$ cat src/rtl/ifetch_dram_responder_if.sv
// ifetch_dram_responder_if: read channel between the fetch responder
// and the 64-bit instruction backing memory.
interface ifetch_dram_responder_if;
  logic        mem_req;
  logic [63:0] mem_addr;
  logic        mem_ack;
  logic [63:0] mem_rdata;

  modport master (
    output mem_req,
    output mem_addr,
    input  mem_ack,
    input  mem_rdata
  );

  modport slave (
    input  mem_req,
    input  mem_addr,
    output mem_ack,
    output mem_rdata
  );
endinterface

$ cat src/rtl/ifetch_dram_responder.sv
// ifetch_dram_responder: DRAM fetch channel responder for the IF2 stage.
// Optional single-line buffer enabled by defining IFETCH_LINE_BUF_EN.
module ifetch_dram_responder #(
  parameter logic [63:0] DRAM_BASE = 64'h0000_0000_8000_0000
) (
  input  logic        clk,
  input  logic        reset,
  input  logic        fetch_req,
  input  logic [63:0] fetch_addr,
  input  logic        flush,
  input  logic        inv,
  output logic        if_channel_sel,
  output logic [31:0] dram_dout,
  output logic        dram_data_ready,
  output logic        fetch_busy,
  ifetch_dram_responder_if.master mem
);

  typedef enum logic [1:0] {
    IDLE,
    REQ,
    DRAIN,
    RESP
  } state_t;

  state_t      state;
  state_t      state_nx;
  logic [63:2] addr_q;
  logic        accept;
  logic        hit;
  logic        fill;
  logic [31:0] hit_word;
  logic [31:0] ack_word;
  logic        unused_ok;

  assign if_channel_sel = fetch_addr >= DRAM_BASE;
  assign accept = (state == IDLE) && fetch_req
                  && if_channel_sel && !flush;
  assign fill = mem.mem_ack
                && (state == REQ || state == DRAIN);
  assign ack_word = addr_q[2] ? mem.mem_rdata[63:32]
                              : mem.mem_rdata[31:0];

  // addr_q only changes on accept, so mem_addr stays stable in REQ/DRAIN
  assign mem.mem_addr = {addr_q[63:3], 3'b000};

`ifdef IFETCH_LINE_BUF_EN
  logic        buf_vld;
  logic [63:3] buf_tag;
  logic [63:0] buf_data;

  // invalidate wins over a same-cycle lookup or fill
  assign hit = buf_vld && !inv
               && (buf_tag == fetch_addr[63:3]);
  assign hit_word = fetch_addr[2] ? buf_data[63:32]
                                  : buf_data[31:0];

  always_ff @(posedge clk or posedge reset) begin
    if (reset) begin
      buf_vld <= 1'b0;
    end else if (inv) begin
      buf_vld <= 1'b0;
    end else if (fill) begin
      buf_vld <= 1'b1;
    end
  end

  always_ff @(posedge clk) begin
    if (fill) begin
      buf_tag  <= addr_q[63:3];
      buf_data <= mem.mem_rdata;
    end
  end

  assign unused_ok = &{1'b0, fetch_addr[1:0]};
`else
  assign hit = 1'b0;
  assign hit_word = '0;
  assign unused_ok = &{1'b0, fetch_addr[1:0], inv};
`endif

  always_comb begin
    state_nx   = state;
    fetch_busy = 1'b0;
    unique case (state)
      IDLE: begin
        if (accept) begin
          fetch_busy = 1'b1;
          state_nx   = hit ? RESP : REQ;
        end
      end
      REQ: begin
        fetch_busy = 1'b1;
        if (mem.mem_ack) begin
          state_nx = flush ? IDLE : RESP;
        end else if (flush) begin
          state_nx = DRAIN;
        end
      end
      DRAIN: begin
        fetch_busy = 1'b1;
        if (mem.mem_ack) begin
          state_nx = IDLE;
        end
      end
      RESP: begin
        state_nx = IDLE;
      end
      default: begin
        state_nx = IDLE;
      end
    endcase
  end

  always_ff @(posedge clk or posedge reset) begin
    if (reset) begin
      state           <= IDLE;
      addr_q          <= '0;
      mem.mem_req     <= 1'b0;
      dram_dout       <= '0;
      dram_data_ready <= 1'b0;
    end else begin
      state           <= state_nx;
      dram_data_ready <= (state_nx == RESP);
      mem.mem_req     <= (state_nx == REQ)
                         || (state_nx == DRAIN);
      if (accept) begin
        addr_q <= fetch_addr[63:2];
      end
      if (accept && hit) begin
        dram_dout <= hit_word;
      end else if (state == REQ && mem.mem_ack
                   && !flush) begin
        dram_dout <= ack_word;
      end
    end
  end

endmodule
$ cat src/flat_wrapper.sv
// flat-port wrapper written by rule: the top's interface ports become plain ports
module ifetch_dram_responder_flat 
#(
  parameter logic [63:0] DRAM_BASE = 64'h0000_0000_8000_0000
)
  (clk, reset, fetch_req, fetch_addr, flush, inv, if_channel_sel, dram_dout, dram_data_ready, fetch_busy, mem_mem_req, mem_mem_addr, mem_mem_ack, mem_mem_rdata);
  ifetch_dram_responder_if mem_i ();
  input  logic clk;
  input  logic reset;
  input  logic fetch_req;
  input  logic [63:0] fetch_addr;
  input  logic flush;
  input  logic inv;
  output logic if_channel_sel;
  output logic [31:0] dram_dout;
  output logic dram_data_ready;
  output logic fetch_busy;
  output wire logic [$bits(mem_i.mem_req)-1:0] mem_mem_req;
  output wire logic [$bits(mem_i.mem_addr)-1:0] mem_mem_addr;
  input wire logic [$bits(mem_i.mem_ack)-1:0] mem_mem_ack;
  input wire logic [$bits(mem_i.mem_rdata)-1:0] mem_mem_rdata;
  assign mem_mem_req = mem_i.mem_req;
  assign mem_mem_addr = mem_i.mem_addr;
  assign mem_i.mem_ack = mem_mem_ack;
  assign mem_i.mem_rdata = mem_mem_rdata;
  ifetch_dram_responder #(.DRAM_BASE(DRAM_BASE)) u_core (.clk(clk), .reset(reset), .fetch_req(fetch_req), .fetch_addr(fetch_addr), .flush(flush), .inv(inv), .if_channel_sel(if_channel_sel), .dram_dout(dram_dout), .dram_data_ready(dram_data_ready), .fetch_busy(fetch_busy), .mem(mem_i));
endmodule
$ cat config.mk
export PLATFORM = ihp-sg13g2
export DESIGN_NAME = ifetch_dram_responder_flat
export DESIGN_NICKNAME = d
export VERILOG_FILES = /design/src/rtl/ifetch_dram_responder_if.sv /design/src/rtl/ifetch_dram_responder.sv /design/src/flat_wrapper.sv
export SDC_FILE = /design/constraint.sdc
export NUM_CORES = 1
export LEC_CHECK = 0
export ABC_AREA = 1
export BUFFER_PORTS_ARGS = -buffer_cell sg13g2_buf_2
export CAP_MARGIN = 20
export CORE_AREA = 18 18 240 133
export CTS_CLUSTER_DIAMETER = 40
export DETAILED_ROUTE_END_ITERATION = 7
export DIE_AREA = 0 0 258 151
export PLACE_DENSITY = 0.59
export SLEW_MARGIN = 0
export SYNTH_ARGS = -nofsm -noshare
export SYNTH_HDL_FRONTEND = slang
export SYNTH_SLANG_ARGS = --single-unit
export TNS_END_PERCENT = 50
$ cat constraint.sdc
create_clock -name clk -period 4.6 [get_ports clk]
set_input_delay 0.69 -clock clk [delete_from_list [all_inputs] [get_ports clk]]
set_output_delay 0.69 -clock clk [all_outputs]
set_load 0.02 [all_outputs]
==> results of run 1 <==
[cells in the mapped netlist]
cell type,count,area share
buf_1,74,0.063
buf_2,7,0.0074
buf_4,1,0.0017
buf_8,4,0.011
dfrbpq_1,98,0.56
inv_1,20,0.013
mux2_1,79,0.17
nand2_1,61,0.052
nand2_2,33,0.042
nand3_1,32,0.034
nand3b_1,1,0.0015
nand4_1,2,0.0026
nor2_1,11,0.0094
nor2_2,6,0.0077
nor2b_1,1,0.0011
nor3_1,1,0.0011
nor3_2,1,0.0019
o21ai_1,15,0.016
tielo,1,0.00085
xnor2_1,1,0.0017
xor2_1,1,0.0017
[critical path, cell delays in order]
cell	delay, ns
buf_2	0.06
nor2_1	0.06
nand2_1	0.06
nor2_1	0.09
nand2_1	0.08
nor2_2	0.07
nand2_2	0.07
nand2_2	0.10
buf_1	0.16
buf_1	0.20
buf_1	0.24
buf_1	0.25
mux2_1	0.21
[cell families after synthesis]
group	Yosys count	synth area share
buffers and inverters	106	0.0959
muxes	79	0.168
AOI/OAI and AO/OA	15	0.0160
other	1	0.000851
DFF	98	0.563
and+or+nand+nor	149	0.153
xor gates and xnor gates	2	0.00340
[state kept, by name, summed over array words and instances, names as in the netlist]
name and count:
u_core.state 2, u_core.addr_q 62, u_core.dram_data_ready 1, u_core.dram_dout 32, u_core.mem.mem_req 1
[per-stage QoR]
stage | setup WS [ns] | util
3_3_place_gp | 2.02 | 0.406
2_1_floorplan | 2.01 | -
4_1_cts | 2.35 | 0.439
5_1_grt | 2.18 | 0.439
6_report | 2.40 | 0.439
3_5_place_dp | 2.02 | 0.406
[power groups by stage]
stage	registers (mW)	logic, mW	clock network [mW]
finish	1.85	1.10	0.797
floorplan	1.88	0.723	0
global route	1.88	1.20	0.855
detailed placement	1.86	1.12	0
global placement	1.84	1.12	0
CTS	1.85	1.13	0.817
[how the worst max path moves through the flow]
stage / from / to / slack [ns]
6_report: fetch_addr[60] / u_core.addr_q[29] / 2.40
5_1_grt: fetch_addr[52] / u_core.addr_q[16] / 2.18
4_1_cts: fetch_addr[60] / u_core.addr_q[16] / 2.35
3_5_place_dp: fetch_addr[60] / u_core.addr_q[16] / 2.02
3_3_place_gp: fetch_addr[60] / u_core.addr_q[29] / 2.02
2_1_floorplan: reset / u_core.addr_q[10] / 2.01
[per-layer routing]
| layer | vias to the layer above | global-route usage | share of wire |
|---|---|---|---|
| Metal4 | 0 | 0 | 0.0012 |
| Metal3 | 10 | 0.104 | 0.41 |
| Metal2 | 1648 | 0.170 | 0.59 |
| Metal5 | - | 0 | 0 |
| Metal1 | 1906 | - | - |
[layout make-up]
| type | count | share of cell area |
|---|---|---|
| Clock buffer | 17 | 0.0679 |
| Inverter | 20 | 0.00987 |
| Tie cell | 3 | 0.00197 |
| Timing Repair Buffer | 270 | 0.215 |
| Sequential cell | 98 | 0.435 |
| Clock inverter | 14 | 0.00691 |
| Multi-Input combinational cell | 245 | 0.263 |
==> impl_metrics.tcl, run 1 <==
set metrics [dict create \
    grt_antenna_before_repair 0 \
    hold_ws_ns 0.287 \
    max_freq_mhz 455 \
    viasPerCell 5.34 \
    final_nets 789 \
    power.density_nw_per_um2 340 \
    dpl.hpwl_um 16700 \
    whs_path_depth 2 \
    route.metal4.wl_um 23 \
    crit_path_max_fanout 8 \
    n_tap_cell 0 \
    violations "fanout limit" \
    nFillCells 1532 \
    cts_buffers 17 \
    final_cell_mix "227 x buf_2, 98 x dfrbpq_1, 79 x mux2_1" \
    start_util 0.339 \
    grt-ovfl-total 0 \
    cts-root-buf "buf_8" \
    maxCapViolations 0 \
    relSlewSlack 0.880 \
    p_leak_nw 956 \
    gp_congestion 0.537 \
    grt_pass1_wl_um 29500 \
    placed_cell_area_sq_um 10200 \
    clkSinkCount 98 \
    yosys_warnings 1 \
    synth_area_per_cell_sq_um 19.0 \
    hold_viol 0 \
    hp-class "reg2reg" \
    outcome "complete, but fails checks" \
    tightest_slew_ns 0.301 \
    grt_usage 0.0665 \
    num_rows 30 \
    cp-start-kind "input pin" \
    drive_gt1_frac 0.426 \
    dieArea_sq_um 39000 \
    cts.reportedPaths.clkPinSlew_ns 0.03 \
    p_seq_frac 0.493 \
    syn2layout_area_growth_pct 29.3 \
    switching_share 0.268 \
    setup.worst_path.class "in2reg" \
    cp.required_ns 4.77 \
    antenna_left 0 \
    grt_pass1_vias 4034 \
    final_max_slew_viol_count 0 \
    p_int_mw 2.74 \
    finalPower_mw 3.75 \
    diodes 0 \
    die_w_um 258 \
    wire_per_inst_um 29.7 \
    synthCells 450 \
    rsz0062_at_grt "false" \
    clkPwrFrac 0.213 \
    synth_area_sq_um 8530 \
    die_y_um 151 \
    post_cts_resized 0 \
    dr_wl_metal3_um 8190 \
    p_sw_mw 1.00 \
    wl_metal2_um 11600 \
    min_to "u_core.dram_dout[24]" \
    final_cells 667 \
    reg2reg_from "u_core.state[1]" \
    clock_skew_ns 0.00598 \
    finalSetupTns_ns 0 \
    max-vdd-ir-drop_uv 2820 \
    vias 3564 \
    drt-total-wl_um 19800 \
    reg2reg_depth 9 \
    seq_area_sq_um 4800 \
    grt_max_degree 17 \
    finalInstanceArea_sq_um 11000 \
    design.core.area_sq_um 25100 \
    finalCritPeriodShare 0.478 \
    postCtsHoldBufs 0 \
    drt_first_pass_iters 4 \
    drv_fanout 1 \
    first_iter_violations 114 \
    portBuffers 227 \
    r2r_slack_ns 2.92 \
    multi_input_area_sq_um 2900 \
    synth-seq-cells 98 \
    synth_cell_types 21 \
    min_period_ns 2.20 \
    clk_latency_ns 0.29 \
    drc 0 \
    cts_max_path_buffers 2 \
    setup_viol 0 \
    r2r_end "u_core.addr_q[29]" \
    cts_tree "built" \
    crit_path_end_kind "flop" \
    dp.cells 636 \
    arrival_ns 2.37 \
    io_pins 234 \
    ys_seq_area_frac 0.563 \
    final_common_cell "buf_2" \
    cts_setup_buffers 0 \
    pwr-share-comb 0.294 \
    h-tree-depth 4 \
    hold_start "u_core.dram_dout[24]" \
]
Note: power is estimated with default switching activity, not from simulation.
==> run 2, diff against run 1 <==
- clock period: 4.6 -> 2.3 ns (I/O delays scaled with it)
==> run 2 against run 1 <==
  * Highest routed layer unchanged
  * Die area stayed put
  * The run still ends with fanout limit unresolved
  * Power up 100%
  * Count of clock-buffer cells in the layout is the same
  * Global-route usage barely moved
  * Sequential power rose by 100%
==> impl_metrics.tcl, run 2 (synthesis gave the netlist of run 1 again) <==
set metrics [dict create \
    violations "fanout limit" \
    post_cts_resized 0 \
    clkPwrFrac 0.212 \
    die_y_um 151 \
    nFillCells 1519 \
    crit_chain "buf_2, nor2_1, nand2_1, nor2_1, nand2_1, nor2_2, nand2_2, nand2_2, nand2_2, nand2_2, buf_4, buf_2, nand2_2, nand2_1" \
    r2r_slack_ns 0.77 \
    gp_congestion 0.536 \
    dpl.hpwl_um 16900 \
    drt-total-wl_um 20200 \
    viasPerCell 5.35 \
    wire_per_inst_um 30.2 \
    first_iter_violations 131 \
    crit_top_cell "nand2_2" \
    relSlewSlack 0.897 \
    p_int_mw 5.49 \
    cts_setup_buffers 0 \
    finalSetupTns_ns 0 \
    maxCapViolations 0 \
    power.density_nw_per_um2 679 \
    setup.worst_path.class "in2reg" \
    min_to "u_core.addr_q[16]" \
    reg2reg_depth 10 \
    setup_viol 0 \
    p_leak_nw 955 \
    final_common_cell "buf_2" \
    portBuffers 227 \
    grt-ovfl-total 0 \
    cp-start-kind "input pin" \
    final_max_slew_viol_count 0 \
    clock_skew_ns 0.00364 \
    min_period_ns 1.53 \
    cts-root-buf "buf_8" \
    finalCritPeriodShare 0.667 \
    route.metal4.wl_um 35 \
    grt_max_degree 17 \
    rsz0062_at_grt "false" \
    pwr-share-comb 0.296 \
    cts_buffers 17 \
    drv_fanout 1 \
    final_cell_mix "230 x buf_2, 98 x dfrbpq_1, 79 x mux2_1" \
    drive_gt1_frac 0.430 \
    cp.required_ns 2.47 \
    hp-class "in2reg" \
    drc 0 \
    grt_pass1_wl_um 29100 \
    crit_path_end_kind "flop" \
    h-tree-depth 4 \
    grt_antenna_before_repair 0 \
    maxUsedRoutingLayer "Metal4" \
    grt_pass1_vias 4012 \
    wl_metal2_um 12000 \
    start_util 0.339 \
    reg.largest.list "u_core.addr_q (62), u_core.dram_dout (32), u_core.state (2)" \
    dr_wl_metal3_um 8150 \
    r2r_end "u_core.dram_dout[24]" \
    tightest_slew_ns 0.258 \
    grt_usage 0.0665 \
    hold_start "fetch_addr[16]" \
    n_tap_cell 0 \
    diodes 0 \
    cts.reportedPaths.clkPinSlew_ns 0.03 \
    arrival_ns 1.71 \
    io_pins 234 \
    design.core.area_sq_um 25100 \
    max-vdd-ir-drop_uv 7350 \
    switching_share 0.269 \
    dieArea_sq_um 39000 \
    p_seq_frac 0.492 \
    clkSinkCount 98 \
    whs_path_depth 2 \
    crit_path_max_fanout 8 \
    outcome "complete, but fails checks" \
    reg2reg_from "u_core.state[1]" \
    dp.cells 639 \
    largest_register_ffs 62 \
    largest_register "u_core.addr_q" \
    vias 3585 \
    setup_slack_ns 0.766 \
    dp_slack_ns 0.419 \
    clk_latency_ns 0.29 \
    cp_slowest_cell "buf_4" \
    p_sw_mw 2.02 \
    hold_viol 0 \
    num_rows 30 \
    final_cells 670 \
    postCtsHoldBufs 0 \
    die_w_um 258 \
    cpPeakStageDelay_ns 0.17 \
    syn2layout_area_growth_pct 29.7 \
    final_nets 792 \
    cts_tree "built" \
    drt_first_pass_iters 4 \
    max_freq_mhz 652 \
    antenna_left 0 \
    cts_max_path_buffers 2 \
]
[run 2: stage by stage]
step	hold WS [ns]	instance area, sq um	power, mW	util
2_1_floorplan	0.266	8550	5.21	-
3_3_place_gp	0.275	10200	5.93	0.407
3_5_place_dp	0.282	10200	5.98	0.407
4_1_cts	0.216	11100	7.61	0.440
5_1_grt	0.214	11100	7.87	0.440
6_report	0.244	11100	7.52	0.440
[run 2: area by class of cell]
cell class | count | area (sq um) | share of cell area
sequential | 98 | 4800 | 0.434
multi-input combinational | 245 | 2900 | 0.262
timing repair buffer | 273 | 2410 | 0.217
clock buffer | 17 | 749 | 0.0677
inverter | 20 | 109 | 0.00984
clock inverter | 14 | 76.2 | 0.00689
tie | 3 | 21.8 | 0.00197
[run 2: worst max-delay path by stage]
stage                                 endpoint  cells after the start       startpoint  slack [ns]
final                     u_core.dram_dout[21]                     14   fetch_addr[47]        0.77
after global routing      u_core.dram_dout[21]                     10  u_core.state[1]        0.60
after CTS                 u_core.dram_dout[21]                     14   fetch_addr[47]        0.74
after detailed placement  u_core.dram_dout[21]                     14   fetch_addr[47]        0.42
after global placement    u_core.dram_dout[14]                     14   fetch_addr[60]        0.47
after floorplan              u_core.addr_q[10]                      1            reset        0.06
[run 2: worst max-delay path, delay by kind of cell]
kind / cells / cell delay (ns)
simple gates: 11 / 0.95
buf+inv: 3 / 0.41
[run 2: power groups by stage]
stage	Sequential, mW	Clock (mW)	Combinational (mW)
2_1_floorplan	3.77	0	1.45
3_3_place_gp	3.69	0	2.24
3_5_place_dp	3.72	0	2.26
4_1_cts	3.71	1.63	2.26
5_1_grt	3.77	1.69	2.40
6_report	3.70	1.59	2.23
[run 2: routing by layer]
layer   GRT usage  up-vias
Metal3      0.102       12
Metal2      0.173     1662
Metal1          -     1911
Metal5          0        -
Metal4          0        0
==> run 3, diff against run 2 <==
- clock period: 2.3 -> 1.5 ns (I/O delays scaled with it)
==> run 3 against run 2 <==
  * The run still ends with fanout limit unresolved
  * Register-to-register slack worse by 0.55 ns
  * Critical path depth is 8 lower
  * First-iteration DRC count is 5.3% lower
  * Wire length is 1.3% lower
  * Flip-flop and latch count stayed put
  * Hold slack worse by 0.12 ns
  * Via count is 1.0% higher
  * Combinational power is 58% higher
  * Core utilization is 1.0 points higher
  * Sequential share of layout area is 0.99 points lower
==> impl_metrics.tcl, run 3 (synthesis gave the netlist of run 1 again) <==
set metrics [dict create \
    drv_fanout 1 \
    grt_usage 0.0668 \
    cts_tree "built" \
    drive_gt1_frac 0.453 \
    design.core.area_sq_um 25100 \
    reg2reg_depth 9 \
    setup.worst_path.class "reg2out" \
    cp_slowest_cell "dfrbpq_1" \
    drc 0 \
    p_leak_nw 944 \
    cts_max_path_buffers 2 \
    die_y_um 151 \
    die_w_um 258 \
    drt-total-wl_um 19900 \
    hp-class "in2reg" \
    maxUsedRoutingLayer "Metal4" \
    violations "fanout limit" \
    drt_first_pass_iters 4 \
    hold_viol 0 \
    final_nets 804 \
    cp.required_ns 1.27 \
    n_tap_cell 0 \
    clkSinkCount 98 \
    gp_congestion 0.544 \
    clock_skew_ns 0.00488 \
    min_period_ns 1.35 \
    fin_util 0.450 \
    rsz0062_at_grt "false" \
    num_rows 30 \
    viasPerCell 5.31 \
    crit_path_end_kind "primary output" \
    arrival_ns 1.12 \
    cp-start-kind "flop" \
    cts_setup_buffers 0 \
    cts-root-buf "buf_8" \
    portBuffers 227 \
    start_util 0.339 \
    antenna_left 0 \
    setup_viol 0 \
    grt_max_degree 17 \
    final_cell_mix "239 x buf_2, 98 x dfrbpq_1, 79 x mux2_1" \
    finalInstanceArea_sq_um 11300 \
    hold_ws_ns 0.125 \
    postCtsHoldBufs 0 \
    h-tree-depth 4 \
    wl_metal2_um 11600 \
    crit_chain "nor2_1, inv_1, nor3_1, nand2_2, nand2_1, buf_2" \
    grt_pass1_vias 4102 \
    grt-ovfl-total 0 \
    maxCapViolations 0 \
    diodes 0 \
    reg.largest.list "u_core.addr_q (62), u_core.dram_dout (32), u_core.state (2)" \
    placed_cell_area_sq_um 10500 \
    cts_buffers 17 \
    io_pins 234 \
    vias 3621 \
    route.metal4.wl_um 40 \
    dpl.hpwl_um 16900 \
    largest_register "u_core.addr_q" \
    outcome "complete, but fails checks" \
    cpPeakStageDelay_ns 0.19 \
    max-vdd-ir-drop_uv 9090 \
    tightest_slew_ns 0.228 \
    dieArea_sq_um 39000 \
    final_max_slew_viol_count 0 \
    syn2layout_area_growth_pct 32.8 \
    whs_path_depth 2 \
    dr_wl_metal3_um 8330 \
    power.density_nw_per_um2 1030 \
    wire_per_inst_um 29.2 \
    largest_register_ffs 62 \
    cts.reportedPaths.clkPinSlew_ns 0.03 \
    finalCritPeriodShare 0.897 \
    post_cts_resized 0 \
    max_freq_mhz 743 \
    first_iter_violations 124 \
    grt_pass1_wl_um 29800 \
    clk_latency_ns 0.29 \
    grt_antenna_before_repair 0 \
    final_common_cell "buf_2" \
    relSlewSlack 0.909 \
    crit_path_max_fanout 7 \
]
run 3: changes by cell type in the layout (fill, tap and decap cells not counted):
| cell | before | now |
|---|---|---|
| buf_4 | 1 | 4 |
| buf_8 | 1 | 9 |
| inv_1 | 34 | 33 |
| inv_2 | 0 | 1 |
| buf_1 | 42 | 34 |
| buf_2 | 230 | 239 |
run 3: area by class of cell:
cell class | instances | area (sq um)
clock buffers | 17 | 749
fillers | 1509 | 13800
tie cells | 3 | 21.8
clock inverters | 14 | 76.2
multi-input cells | 245 | 2900
repair buffers | 285 | 2660
inverters | 20 | 111
flip-flops and latches | 98 | 4800
run 3: path summary, 6_finish.rpt:
check	startpoint	to	slack (ns)
max	u_core.state[1]	fetch_busy	0.15
min	fetch_addr[2]	u_core.addr_q[2]	0.12
min in group asynchronous	reset	u_core.addr_q[38]	0.20
max in group asynchronous	reset	u_core.dram_dout[3]	0.86
min reg2reg	u_core.dram_dout[8]	u_core.dram_dout[8]	0.28
max reg2reg	u_core.state[1]	u_core.dram_dout[18]	0.22
run 3: through the flow:
| step | instances | setup TNS (ns) | worst slack [ns] | power (mW) |
|---|---|---|---|---|
| 2_1_floorplan | 452 | 0 | 0.183 | 7.98 |
| 3_3_place_gp | 651 | 0 | 0.0493 | 9.24 |
| 3_5_place_dp | 651 | -0.00683 | -0.00683 | 9.29 |
| 4_1_cts | 682 | 0 | 0.128 | 11.8 |
| 5_1_grt | 682 | 0 | 0.0168 | 12.2 |
| 6_report | 682 | 0 | 0.155 | 11.6 |
run 3: report_power, final:
part	switching [mW]	total, mW	internal (mW)
clock network	0.808	2.43	1.62
registers	0.452	5.67	5.22
logic	1.81	3.52	1.70
total	3.07	11.6	8.54
run 3: critical path: cells and delay by family, from the launching register on:
family        cells  cell delay, ns
simple gates      4            0.47
flops             1            0.19
buf+inv           2            0.17
run 3: metal layers:
metal | track usage | vias to the layer above
Metal1 | - | 1936
Metal4 | 0 | 0
Metal2 | 0.166 | 1674
Metal3 | 0.108 | 11
Metal5 | 0 | -
